## src/rtl/rx_axis_pkg.sv

```systemverilog
// Shared types and helpers for the rx_axis read controller and its strobe decoder.
package rx_axis_pkg;

    typedef enum logic [1:0] {
        IDLE    = 2'd0,
        LOAD    = 2'd1,
        XFER    = 2'd2,
        RD_DONE = 2'd3
    } rd_state_e;

    localparam int BYTES_PER_BEAT = 32;
    localparam int LEN_WIDTH      = 14;
    localparam int BEAT_WIDTH     = LEN_WIDTH - 5 + 1;

    // Number of 32-byte beats needed to carry len bytes.
    function automatic logic [BEAT_WIDTH-1:0] ceil_beats(input logic [LEN_WIDTH-1:0] len);
        return {1'b0, len[LEN_WIDTH-1:5]} + {{(BEAT_WIDTH-1){1'b0}}, |len[4:0]};
    endfunction

endpackage

```

## src/rtl/rx_axis_strb_gen.sv

```systemverilog
// Byte-enable decoder: full strobe on body beats, low rem bytes on the last beat.
module rx_axis_strb_gen #(
    parameter int BCNT_WIDTH = 32,
    parameter int REM_WIDTH  = $clog2(BCNT_WIDTH)
) (
    input  logic [REM_WIDTH-1:0]  rem_i,
    input  logic                  last_i,
    output logic [BCNT_WIDTH-1:0] strb_o
);

    // A remainder of zero means the last beat is completely filled.
    always_comb begin
        strb_o = {BCNT_WIDTH{1'b1}};
        if (last_i && (rem_i != {REM_WIDTH{1'b0}})) begin
            for (int i = 0; i < BCNT_WIDTH; i++) begin
                strb_o[i] = (i < int'(rem_i));
            end
        end else begin
            strb_o = {BCNT_WIDTH{1'b1}};
        end
    end

endmodule

```

## src/rtl/rx_axis_rd_ctrl.sv

```systemverilog
// RX read controller: pops descriptors and data beats from show-ahead FIFOs and
// drives the rx_axis_mac AXI4-Stream master with tstrb/tlast/tuser/tbcnt.
module rx_axis_rd_ctrl #(
    parameter int DATA_WIDTH = 256,
    parameter int BCNT_WIDTH = 32,
    parameter int LEN_WIDTH  = 14
) (
    input  logic                  rx_mac_aclk,
    input  logic                  reset_,
    input  logic                  ctrl_en,
    input  logic                  desc_empty,
    input  logic [LEN_WIDTH-1:0]  desc_len,
    input  logic                  desc_err,
    output logic                  desc_rd,
    input  logic                  data_empty,
    input  logic [DATA_WIDTH-1:0] data_in,
    output logic                  data_rd,
    input  logic                  rx_axis_mac_tready,
    output logic                  rx_axis_mac_tvalid,
    output logic [DATA_WIDTH-1:0] rx_axis_mac_tdata,
    output logic [BCNT_WIDTH-1:0] rx_axis_mac_tstrb,
    output logic                  rx_axis_mac_tlast,
    output logic                  rx_axis_mac_tuser,
    output logic [BCNT_WIDTH-1:0] rx_axis_mac_tbcnt,
    output logic                  axis_rd_done_st,
    output logic [31:0]           pkt_cnt,
    output logic [15:0]           drop_cnt
);
    import rx_axis_pkg::*;

    localparam logic [BEAT_WIDTH-1:0] ONE_BEAT = BEAT_WIDTH'(1);

    rd_state_e              state_q;
    logic [LEN_WIDTH-1:0]   len_q;
    logic                   err_q;
    logic [BEAT_WIDTH-1:0]  beats_q;
    logic [31:0]            pkt_cnt_q;
    logic [15:0]            drop_cnt_q;

    logic                   in_xfer_s;
    logic                   tlast_s;
    logic                   hs_s;
    logic [BCNT_WIDTH-1:0]  strb_s;

    assign in_xfer_s = (state_q == XFER);
    assign tlast_s   = in_xfer_s && (beats_q == ONE_BEAT);
    assign hs_s      = rx_axis_mac_tvalid && rx_axis_mac_tready;

    rx_axis_strb_gen #(
        .BCNT_WIDTH (BCNT_WIDTH)
    ) u_strb_gen (
        .rem_i  (len_q[4:0]),
        .last_i (tlast_s),
        .strb_o (strb_s)
    );

    // Outputs are decoded from registered state; only data_rd sees tready.
    assign rx_axis_mac_tvalid = in_xfer_s && !data_empty;
    assign rx_axis_mac_tdata  = in_xfer_s ? data_in : {DATA_WIDTH{1'b0}};
    assign rx_axis_mac_tstrb  = in_xfer_s ? strb_s : {BCNT_WIDTH{1'b0}};
    assign rx_axis_mac_tlast  = tlast_s;
    assign rx_axis_mac_tuser  = err_q && tlast_s;
    assign rx_axis_mac_tbcnt  = (state_q == IDLE) ? {BCNT_WIDTH{1'b0}}
                                                  : {{(BCNT_WIDTH-LEN_WIDTH){1'b0}}, len_q};
    assign desc_rd            = (state_q == LOAD);
    assign data_rd            = hs_s;
    assign axis_rd_done_st    = (state_q == RD_DONE);
    assign pkt_cnt            = pkt_cnt_q;
    assign drop_cnt           = drop_cnt_q;

    // Packet sequencer. The descriptor is captured on leaving IDLE: the head
    // entry is show-ahead and cannot change until the LOAD-cycle pop.
    always_ff @(posedge rx_mac_aclk or negedge reset_) begin
        if (!reset_) begin
            state_q    <= IDLE;
            len_q      <= {LEN_WIDTH{1'b0}};
            err_q      <= 1'b0;
            beats_q    <= {BEAT_WIDTH{1'b0}};
            pkt_cnt_q  <= 32'd0;
            drop_cnt_q <= 16'd0;
        end else begin
            case (state_q)
                IDLE: begin
                    if (ctrl_en && !desc_empty) begin
                        len_q   <= desc_len;
                        err_q   <= desc_err;
                        state_q <= LOAD;
                    end else begin
                        len_q   <= {LEN_WIDTH{1'b0}};
                        err_q   <= 1'b0;
                    end
                end
                LOAD: begin
                    if (len_q == {LEN_WIDTH{1'b0}}) begin
                        if (drop_cnt_q != 16'hFFFF) begin
                            drop_cnt_q <= drop_cnt_q + 16'd1;
                        end
                        state_q <= IDLE;
                    end else begin
                        beats_q <= ceil_beats(len_q);
                        state_q <= XFER;
                    end
                end
                XFER: begin
                    if (hs_s) begin
                        beats_q <= beats_q - ONE_BEAT;
                        if (beats_q == ONE_BEAT) begin
                            state_q <= RD_DONE;
                        end
                    end
                end
                RD_DONE: begin
                    pkt_cnt_q <= pkt_cnt_q + 32'd1;
                    state_q   <= IDLE;
                end
                default: begin
                    state_q <= IDLE;
                end
            endcase
        end
    end

endmodule

```

## config.mk

```make
export PLATFORM = asap7
export DESIGN_NAME = rx_axis_rd_ctrl
export DESIGN_NICKNAME = d
export VERILOG_FILES = /design/src/rtl/rx_axis_pkg.sv /design/src/rtl/rx_axis_strb_gen.sv /design/src/rtl/rx_axis_rd_ctrl.sv
export SDC_FILE = /design/constraint.sdc
export NUM_CORES = 1
export LEC_CHECK = 0
export ABC_AREA = 1
export BUFFER_PORTS_ARGS = -buffer_cell BUFx2_ASAP7_75t_R
export CORE_AREA = 1.2 1.2 21 21.2
export CORNER = BC
export DETAILED_ROUTE_END_ITERATION = 16
export DIE_AREA = 0 0 22.2 22.4
export GPL_ROUTABILITY_DRIVEN = 0
export PLACE_DENSITY = 0.62
export SYNTH_ARGS = -nofsm -noshare
export SYNTH_HDL_FRONTEND = slang
export SYNTH_SLANG_ARGS = --single-unit
```

## constraint.sdc

```tcl
# times in ps, capacitances in fF
create_clock -name rx_mac_aclk -period 540 [get_ports rx_mac_aclk]
set_clock_uncertainty 10 [all_clocks]
set_input_delay 135 -clock rx_mac_aclk [delete_from_list [all_inputs] [get_ports rx_mac_aclk]]
set_output_delay 135 -clock rx_mac_aclk [all_outputs]
set_load 2 [all_outputs]
```

# [Word-level counts from Yosys, hierarchy flattened]
# Index checks and enable logic that the tools add are counted.
[totals] n_memories=0 inputBits=277 reg_bits=75 romBits=0 output_inout_bits=374 latchBits=0 ram_bits=0 elab_cells=80
[op_classes] multipliers=0 bitwise_logic=0 n_reduce_logical=16 n_mux=14 magnitude_cmp=31 eq_ne=9 n_div=0 shifts=0 n_addsub=4
[ops] op="256-bit 2-to-1 mux" n=1
[ops] op="5-bit less-than comparator, first input constant" n=15
[ops] op="32-bit 2-to-1 mux" n=2
[ops] op="4-bit by 5-bit less-than comparator with 1-bit output, first input constant" n=8
[ops] op="32-bit by 1-bit adder with 32-bit output, second input constant" n=1
[ops] op="14-bit 2-to-1 mux" n=2
[ops] op="3-bit by 5-bit less-than comparator with 1-bit output, first input constant" n=4
[ops] op="10-bit 2-to-1 mux" n=2
[ops] op="10-bit case mux with 2 select lines" n=1
[ops] op="16-bit by 1-bit adder with 16-bit output, second input constant" n=1
[ops] op="16-bit != test, second input constant" n=1
[ops] op="14-bit zero test" n=1
[ops] op="9-bit by 1-bit adder with 10-bit output" n=1
[ops] op="10-bit by 1-bit equality test with 1-bit output, second input constant" n=1
[ops] op="1-bit by 5-bit less-than comparator with 1-bit output, first input constant" n=2
[ops] op="2-bit by 5-bit less-than comparator with 1-bit output, first input constant" n=2
[ops] op="10-bit by 1-bit subtractor with 10-bit output, second input constant" n=1
[ops] op="3-bit AND reduction" n=3
[ops] op="2-bit 2-to-1 mux" n=4
[ops] op="2-bit case mux with 4 select lines" n=1
[ops] op="1-bit logical AND" n=6
[ops] op="5-bit nonzero test" n=1
[ops] op="5-bit OR reduction" n=1
[ops] op="2-bit equality test, second input constant" n=2
[ops] op="7 further kinds" n=10

# [Logic depth before layout (Yosys ltp)]
# Gate-level depths: netlist of the first run.
[depth] word_depth=5 ltp_mapped=10 mapped_depth_nobuf=9

# [By module]
# From an unflattened synthesis of the first run, not the netlist that was laid out.
[hier_totals] hier_cells=974 hier_area_um2=110.735
[modules_own_cells] mod="rx_axis_rd_ctrl" instances=1 area_per_inst_um2=101.535 cells_each=878 seq_area_each_um2=28.431
[modules_own_cells] mod="rx_axis_strb_gen" instances=1 area_per_inst_um2=9.200 cells_each=96 seq_area_each_um2=0.000

# [Least setup slack after synthesis of the first run]
# No wires, ideal clock.
[synth_timing] path_kind="reg2out" start="register state_q[1]" end="output rx_axis_mac_tstrb[11]" n_path_buf=2 required_ps=395.0 slack_ps=196.1 path_stages_with_launch=8 arrival_time_ps=198.9 path_cell_list="DFFASRHQNx1 -> NOR2x2 -> INVx1 -> BUFx2 -> AOI21x1 -> BUFx6f -> AOI21x1 -> INVx1"
[synth_via] elab_chain_len=5
[synth_lines] item="from (decl)" line_no="rx_axis_rd_ctrl.sv:33" source="rd_state_e state_q;"
[synth_lines] item="from (signal assigned)" line_no="rx_axis_rd_ctrl.sv:75" source="state_q <= IDLE;"
[synth_lines] item="from (signal assigned)" line_no="rx_axis_rd_ctrl.sv:87" source="state_q <= LOAD;"
[synth_lines] item="from (signal assigned)" line_no="rx_axis_rd_ctrl.sv:98" source="state_q <= IDLE;"
[synth_lines] item="2-bit equality test *" line_no="rx_axis_rd_ctrl.sv:45" source="assign in_xfer_s = (state_q == XFER);"
[synth_lines] item="1-bit logical AND" line_no="rx_axis_rd_ctrl.sv:46" source="assign tlast_s = in_xfer_s && (beats_q == ONE_BEAT);"
[synth_lines] item="1-bit logical AND" line_no="rx_axis_strb_gen.sv:14" source="if (last_i && (rem_i != {REM_WIDTH{1'b0}})) begin"
[synth_lines] item="32-bit 2-to-1 mux" line_no="rx_axis_strb_gen.sv:14"
[synth_lines] item="32-bit 2-to-1 mux *" line_no="rx_axis_rd_ctrl.sv:60" source="assign rx_axis_mac_tstrb = in_xfer_s ? strb_s : {BCNT_WIDTH{1'b0}};"
[synth_lines] item="to (decl)" line_no="rx_axis_rd_ctrl.sv:21" source="output logic [BCNT_WIDTH-1:0] rx_axis_mac_tstrb,"
# Mark *: on every way between the ends. The rest lies on a longest branch, timed or not.

# [Worst setup path in the final report of the first run]
[layout_timing] start="register state_q[0]" end="output rx_axis_mac_tdata[189]"
[layout_via] elab_chain_len=2
[layout_lines] item="2-bit equality test" line_no="rx_axis_rd_ctrl.sv:45"
[layout_lines] item="256-bit 2-to-1 mux" line_no="rx_axis_rd_ctrl.sv:59" source="assign rx_axis_mac_tdata = in_xfer_s ? data_in : {DATA_WIDTH{1'b0}};"
[layout_lines] item="to (decl)" line_no="rx_axis_rd_ctrl.sv:20" source="output logic [DATA_WIDTH-1:0] rx_axis_mac_tdata,"
# Every way passes these cells.

==> flow_summary.ini, run 1 <==
[setup_path]
worstSetupPathType = reg2out
worstPathCellList = BUFx6f, AND3x1, BUFx2
crit_path_end_kind = output pin
slowest_stage = DFFASRHQNx1
required_ps = 395
r2r_slack_ps = 231
crit_path_start_kind = flip-flop
slowest_delay_ps = 58
arrival_ps = 321
cp_max_fo = 159

[synth]
ys_types = 35
syn_area_sq_um = 101.8
synth.avg_cell_area_sq_um = 0.1137
synthCells = 896
yosys_warnings = 1
yosys_register_bits = 75
yosys_most_used_dff = DFFASRHQNx1
ys_seq_area_share_pct = 27.92
synthArstFlopShare_pct = 100.0

[grt]
grt.total_usage_pct = 13.91
grt_pass1_wl_mm = 8.014
grt-ovfl-total = 0
grt_max_degree = 160
grt_pass1_vias = 10670

[die]
die_x_microns = 22.20
die_y_microns = 22.40
io_pins = 651
initial_core_util_pct = 26.21
coreArea_sq_um = 388.5
die_area_sq_um = 497.3
num_rows = 73

[sta]
tns_ps = 0
finalCriticalPeriod_ps = 465.9
worst_pin_slew_ps = 373.7
min_period_over_period_pct = 86.28
drv_slew = 111
max_freq_mhz = 2146
timing.final.ws_setup_ps = 74.07
rsz0062_at_grt = false
hold_viol = 0
final-setup-viol-count = 0
slew_headroom_pct = -16.77

[layout]
final_cell_count_no_fill = 1698
nets = 1825
fin_area_sq_um = 151.8
antennaDiodeCount = 0
areaGrowthSynthToFinish_pct = 49.02
final_util_pct = 39.07
drive_above_1_share_pct = 48.13
final_common_cell = BUFx2
layout_common_cells = 635 x BUFx2, 281 x AND3x1, 98 x INVx1
fill_cells = 2159

[detailed_routing]
vias = 11920
dr.pass1.iters = 4
route.detailed.drc = 0
antenna_left = 0
wl_m3_mm = 2.102
drt_iter0_markers = 356
m4WireLength_mm = 1.206
finalWirelength_mm = 6.127
routedWlPerCell_microns = 3.608
vias_per_cell = 7.021
wl_m2_mm = 2.013

[pwr]
p_leak_nw = 86.13
ir_drop_uv = 3098
p_per_area_mw_per_mm2 = 12020

[clock_network]
ctsHoldBuffers = 0
cts_buffer_depth = 2
cts.root.buffer_cell = BUFx4
clk_pin_slew_ps = 18
postCtsSetupRepairBufs = 0
numCtsBuffers = 9
cts_resized = 0
insertion_delay_ps = 49
cts_tree = built
cts-htree-levels = 3
clock-sinks = 75

[placed_design]
place_inst = 1683
port_buffers = 632
placed_area_sq_um = 150.1
pre_cts_ws_ps = 147.5
dp_hpwl_mm = 5.328

[flow_run]
maxCapViolations = 0

[hold_path]
hp-class = reg2reg

[status]
failed_checks = max-slew violations
status = complete, but fails checks
-- cell families (layout without fill, tap and decap cells) --
kind of cell	count (synthesis)	count (layout)	share of synthesized area, %
AOI/OAI and AO/OA	111	111	12.11
DFF	75	75	27.92
xor gates and xnor gates	29	29	4.567
other	2	93	0.08590
buffers and inverters	195	760	11.54
and+or+nand+nor	484	484	43.78
-- report_power, final --
group / internal, mW / switching [mW]
registers: 0.201 / 0.0641
logic: 0.594 / 0.820
clock network: 0.0725 / 0.0720
total: 0.868 / 0.956
-- worst paths after layout --
kind                            depth (start not counted)          from                      to
worst max-delay path                                    3    state_q[0]  rx_axis_mac_tdata[189]
worst min-delay path                                    1  drop_cnt[15]            drop_cnt[15]
worst max register to register                          7    state_q[0]              beats_q[2]
worst min register to register                          1  drop_cnt[15]            drop_cnt[15]
max in group asynchronous                               2        reset_                len_q[6]
min in group asynchronous                               1        reset_              pkt_cnt[9]
-- per-layer routing --
layer,up-vias,share of wire [%],track usage (%)
M7,-,0,0
M6,6,0.34,0.4800
M5,6,13,10.27
M4,402,20,11.67
M3,1176,34,20.07
M2,6196,33,28.33
M1,4136,-,-
-- flip-flops by register name, indices dropped and copies added (netlist names) --
name	flops
state_q	2
err_q	1
len_q	14
pkt_cnt	32
beats_q	10
drop_cnt	16
-- worst max-delay path, delay by kind of cell (launching register included) --
kind	cells	cell delay, ps
flops	1	58
buf+inv	2	46
simple gates	1	50
-- Yosys cell counts, types with 2 or more instances --
master,number,area [sq um]
AND2x2,25,2.187
AND3x1,281,24.58
AND4x1,7,0.7144
AO21x1,32,2.799
AO31x2,3,0.6998
AOI21x1,44,5.132
BUFx2,84,6.124
BUFx3,5,0.4374
BUFx6f,2,0.2916
DFFASRHQNx1,75,28.43
INVx1,98,4.287
INVx2,4,0.2333
NAND2x1,56,4.899
NAND2x2,7,1.021
NAND3x1,8,1.283
NOR2x1,82,7.173
NOR2x2,8,1.166
NOR3x1,3,0.4811
OA21x2,9,0.9185
OAI21x1,19,2.216
OR4x1,2,0.2041
XOR2x2,29,4.651
-- through the flow --
stage | total power [mW] | hold WS, ps
CTS | 1.827 | 28.51
detailed placement | 1.679 | 28.35
global placement | 1.677 | 26.93
finish | 1.824 | 28.26
global route | 1.893 | 30.24
floorplan | 1.225 | 25.93
-- cell type report --
cell class	instances	area (sq um)	share of cell area (%)
Clock buffer	14	1.604	1.057
Clock inverter	1	0.07290	0.04804
Inverter	102	4.549	2.997
Multi-Input combinational cell	624	61.57	40.57
Sequential cell	75	28.43	18.73
Tap cell	146	4.257	2.805
Tie cell	93	4.068	2.680
Timing Repair Buffer	643	47.21	31.11
(Power assumes the default switching activity.)
==> inputs of run 2 (changes only) <==
- RECOVER_POWER: unset -> 25
==> flow_summary.ini, run 2 (synthesis results as in run 1) <==
[hold_path]
hp-class = reg2reg
hold_start = drop_cnt[15]
holdPathEnd = drop_cnt[15]
hold_depth = 1

[grt]
grt.total_usage_pct = 13.91
grt-ovfl-total = 0
grt_pass1_wl_mm = 8.014
grt_max_degree = 160
grt_pass1_vias = 10670

[clock_network]
ctsHoldBuffers = 0
clock-sinks = 75
cts_resized = 0
insertion_delay_ps = 49
cts_tree = built
cts_buffer_depth = 2
cts.root.buffer_cell = BUFx4
cts-htree-levels = 3
postCtsSetupRepairBufs = 0
numCtsBuffers = 9
clk_pin_slew_ps = 18

[die]
initial_core_util_pct = 26.21
num_rows = 73
coreArea_sq_um = 388.5
io_pins = 651
die_area_sq_um = 497.3
die_x_microns = 22.20
die_y_microns = 22.40

[setup_path]
cp_max_fo = 159
r2r_slack_ps = 208
crit_path_start_kind = flip-flop
required_ps = 395
arrival_ps = 326
slowest_delay_ps = 58
r2r_cells = 8
timing.rr.end = pkt_cnt[29]
worstSetupPathType = reg2out
r2r-start = state_q[0]
crit_path_end_kind = output pin
worstPathCellList = BUFx6f, AND3x1, BUFx2
cp.buffers_inverters = 2
path_delay_family = flip-flops
slowest_stage = DFFASRHQNx1

[layout]
antennaDiodeCount = 0
nets = 1825
layout_common_cells = 636 x BUFx2, 281 x AND3x1, 98 x INVx1
final_cell_count_no_fill = 1698
drive_above_1_share_pct = 47.81
fill_cells = 2161
areaGrowthSynthToFinish_pct = 48.72
largest_register_ffs = 32
final_common_cell = BUFx2

[detailed_routing]
wl_m2_mm = 2.019
wl_m3_mm = 2.109
route.detailed.drc = 0
m4WireLength_mm = 1.200
finalWirelength_mm = 6.133
routedWlPerCell_microns = 3.612
vias = 11940
dr.pass1.iters = 4
antenna_left = 0
vias_per_cell = 7.030
drt_iter0_markers = 334

[placed_design]
pre_cts_ws_ps = 147.5
place_inst = 1683
port_buffers = 632
dp_hpwl_mm = 5.328

[status]
status = complete, but fails checks
failed_checks = max-slew violations

[sta]
slew_headroom_pct = -22.46
worst_pin_slew_ps = 391.9
final-setup-viol-count = 0
drv_slew = 117
max_freq_mhz = 2124
hold_viol = 0
rsz0062_at_grt = false
min_period_over_period_pct = 87.21
timing.final.ws_setup_ps = 69.09
tns_ps = 0
finalCriticalPeriod_ps = 470.9

[pwr]
p_int_uw = 868.0
p_per_area_mw_per_mm2 = 12030
power_frac_seq_pct = 14.5
ir_drop_uv = 3097
p_sw_uw = 953.9
clkPwrFrac_pct = 7.9
power_frac_comb_pct = 77.6
switching_share_pct = 52.35
p_leak_nw = 85.89
finalPower_mw = 1.822

[flow_run]
maxCapViolations = 0
## run 2: metal layers
| layer | vias to the layer above | track usage [%] |
|---|---|---|
| M2 | 6199 | 28.33 |
| M1 | 4136 | - |
| M3 | 1163 | 20.07 |
| M6 | 6 | 0.4800 |
| M4 | 425 | 11.67 |
| M7 | - | 0 |
| M5 | 8 | 10.27 |
## run 2: cell type report
cell class | instances | area [sq um] | share of cell area [%]
inverter | 102 | 4.549 | 3.003
multi-input combinational | 624 | 61.28 | 40.46
clock inverter | 1 | 0.07290 | 0.04813
tap | 146 | 4.257 | 2.811
clock buffer | 14 | 1.604 | 1.059
tie | 93 | 4.068 | 2.686
sequential | 75 | 28.43 | 18.77
timing repair buffer | 643 | 47.20 | 31.16
## run 2: worst max-delay path by stage
stage | end | cells after the start | from
CTS | rx_axis_mac_tstrb[29] | 7 | len_q[2]
detailed placement | rx_axis_mac_tstrb[29] | 7 | len_q[2]
global route | rx_axis_mac_tstrb[8] | 9 | state_q[1]
floorplan | rx_axis_mac_tstrb[11] | 7 | state_q[1]
global placement | rx_axis_mac_tstrb[30] | 7 | len_q[2]
finish | rx_axis_mac_tdata[189] | 3 | state_q[0]
## run 2: stage by stage
stage | hold slack [ps] | util, % | instance area (sq um)
floorplan | 25.93 | - | 105.8
global placement | 26.93 | 38.63 | 150.1
detailed placement | 28.35 | 38.63 | 150.1
CTS | 28.51 | 39.07 | 151.8
global route | 30.24 | 38.99 | 151.5
finish | 28.26 | 38.99 | 151.5
## run 2: power by group through the flow
| stage | combinational, mW | sequential [mW] | clock [mW] |
|---|---|---|---|
| 3_3_place_gp | 1.41 | 0.268 | 0 |
| 2_1_floorplan | 0.981 | 0.244 | 0 |
| 6_report | 1.41 | 0.264 | 0.144 |
| 4_1_cts | 1.42 | 0.266 | 0.146 |
| 5_1_grt | 1.47 | 0.268 | 0.151 |
| 3_5_place_dp | 1.41 | 0.270 | 0 |
==> inputs of run 3 (changes only) <==
- CORE_AREA: 1.2 1.2 21 21.2 -> 1.2 1.2 21.1 21.3
- DIE_AREA: 0 0 22.2 22.4 -> 0 0 22.3 22.5
- SETUP_SLACK_MARGIN: unset -> 20.0
- clock period: 540 -> 520 ps (I/O delays scaled with it)
==> flow_summary.ini, run 3 (synthesis results as in run 1) <==
[pwr]
clkPwrFrac_pct = 7.5
ir_drop_uv = 4889
p_per_area_mw_per_mm2 = 12320
finalPower_mw = 1.866
power_frac_seq_pct = 14.7
switching_share_pct = 53.21
p_int_uw = 873.1
power_frac_comb_pct = 77.8
p_sw_uw = 993.0
p_leak_nw = 86.03

[clock_network]
cts-htree-levels = 3
cts.root.buffer_cell = BUFx4
numCtsBuffers = 9
clk_pin_slew_ps = 20
cts_buffer_depth = 2
insertion_delay_ps = 49
ctsHoldBuffers = 0
cts_tree = built
clock-sinks = 75
postCtsSetupRepairBufs = 0

[sta]
slew_headroom_pct = 14.81
max_freq_mhz = 2013
worst_pin_slew_ps = 272.6
rsz0062_at_grt = false
finalCriticalPeriod_ps = 496.8
tns_ps = 0
min_period_over_period_pct = 95.54
final-setup-viol-count = 0
hold_viol = 0
drv_slew = 0
timing.final.ws_setup_ps = 23.19

[layout]
layout_common_cells = 633 x BUFx2, 281 x AND3x1, 98 x INVx1
antennaDiodeCount = 0
largest_register_ffs = 32
areaGrowthSynthToFinish_pct = 48.73
final_common_cell = BUFx2
fill_cells = 2241
fin_area_sq_um = 151.5
final_cell_count_no_fill = 1697
drive_above_1_share_pct = 47.90
nets = 1823

[detailed_routing]
antenna_left = 0
vias_per_cell = 6.850
finalWirelength_mm = 6.243
routedWlPerCell_microns = 3.679
vias = 11630
route.detailed.drc = 0
dr.pass1.iters = 4
drt_iter0_markers = 319

[die]
coreArea_sq_um = 390.6
die_area_sq_um = 501.8
num_rows = 73
die_y_microns = 22.50
initial_core_util_pct = 26.07
io_pins = 651
die_x_microns = 22.30

[setup_path]
slowest_delay_ps = 50
r2r-start = state_q[1]
cp.buffers_inverters = 3
cp_common_cell = AOI21x1
slowest_stage = BUFx12f
crit_path_start_kind = flip-flop
timing.rr.end = beats_q[7]
path_delay_family = buffers and inverters
worstSetupPathType = reg2out
cp.depth = 6
r2r_cells = 9
critPathLaunch = state_q[0]
cp_max_fo = 151
arrival_ps = 357
worstPathCellList = BUFx6f, BUFx12f, AND3x1, AOI21x1, AOI21x1, BUFx2
r2r_slack_ps = 189
crit_path_end_kind = output pin
required_ps = 380
cp-endpoint = rx_axis_mac_tstrb[20]

[placed_design]
dp_hpwl_mm = 5.446
place_inst = 1681
pre_cts_ws_ps = 106.8
port_buffers = 632
placed_area_sq_um = 150.0

[grt]
grt-ovfl-total = 0
grt_pass1_wl_mm = 8.267
grt.total_usage_pct = 14.25
grt_pass1_vias = 10640
grt_max_degree = 152

[flow_run]
maxCapViolations = 0

[hold_path]
hp-class = reg2reg

[status]
status = finished, final reports clean
-- run 3: worst min-delay path by stage --
| stage | startpoint | to | slack [ps] | cells past startpoint |
|---|---|---|---|---|
| 4_1_cts | drop_cnt[15] | drop_cnt[15] | 28 | 1 |
| 2_1_floorplan | drop_cnt[15] | drop_cnt[15] | 26 | 1 |
| 3_5_place_dp | drop_cnt[15] | drop_cnt[15] | 28 | 1 |
| 6_report | drop_cnt[15] | drop_cnt[15] | 27 | 1 |
| 3_3_place_gp | drop_cnt[15] | drop_cnt[15] | 27 | 1 |
| 5_1_grt | drop_cnt[15] | drop_cnt[15] | 29 | 1 |
-- run 3: power groups by stage --
stage	combinational, mW	sequential [mW]	clock (mW)
floorplan	1.02	0.253	0
global placement	1.45	0.278	0
detailed placement	1.45	0.279	0
CTS	1.46	0.274	0.142
global route	1.52	0.277	0.150
finish	1.45	0.274	0.141
-- run 3: final cells by class --
class,count,area [sq um],area share (%)
multi-input cells,624,61.40,40.53
inverters,102,4.549,3.003
clock inverters,6,0.4811,0.3176
well taps,146,4.257,2.811
repair buffers,641,47.20,31.16
flip-flops and latches,75,28.43,18.77
tie cells,93,4.068,2.686
clock buffers,10,1.094,0.7219
-- run 3: worst reg2reg max path, delay by kind of cell, from the launching register on --
| kind | cells | stage delay (ps) |
|---|---|---|
| flip-flops | 1 | 64 |
| AO/OA/AOI/OAI | 1 | 9 |
| buffers and inverters | 4 | 134 |
| AND/OR/NAND/NOR | 4 | 101 |
-- run 3: per-layer routing --
layer	routed length, microns	up-vias	share of wire [%]	GRT usage, %
M2	1923	5963	31	25.99
M1	-	4133	-	-
M5	861	2	14	11.03
M7	0	-	0	0
M6	11	4	0.18	0.2442
M4	1352	421	22	15.21
M3	2095	1102	34	20.22
-- run 3: per-stage QoR --
step,util (%),hold WS (ps)
2_1_floorplan,-,25.93
3_3_place_gp,38.39,27.30
3_5_place_dp,38.39,27.64
4_1_cts,38.80,27.78
5_1_grt,38.78,29.30
6_report,38.78,27.43
-- run 3: what timing repair did --
action	4_1_cts	5_1_grt
endpoints found under the hold margin	0	0
setup endpoints to repair	0	3
gates resized for setup	0	3
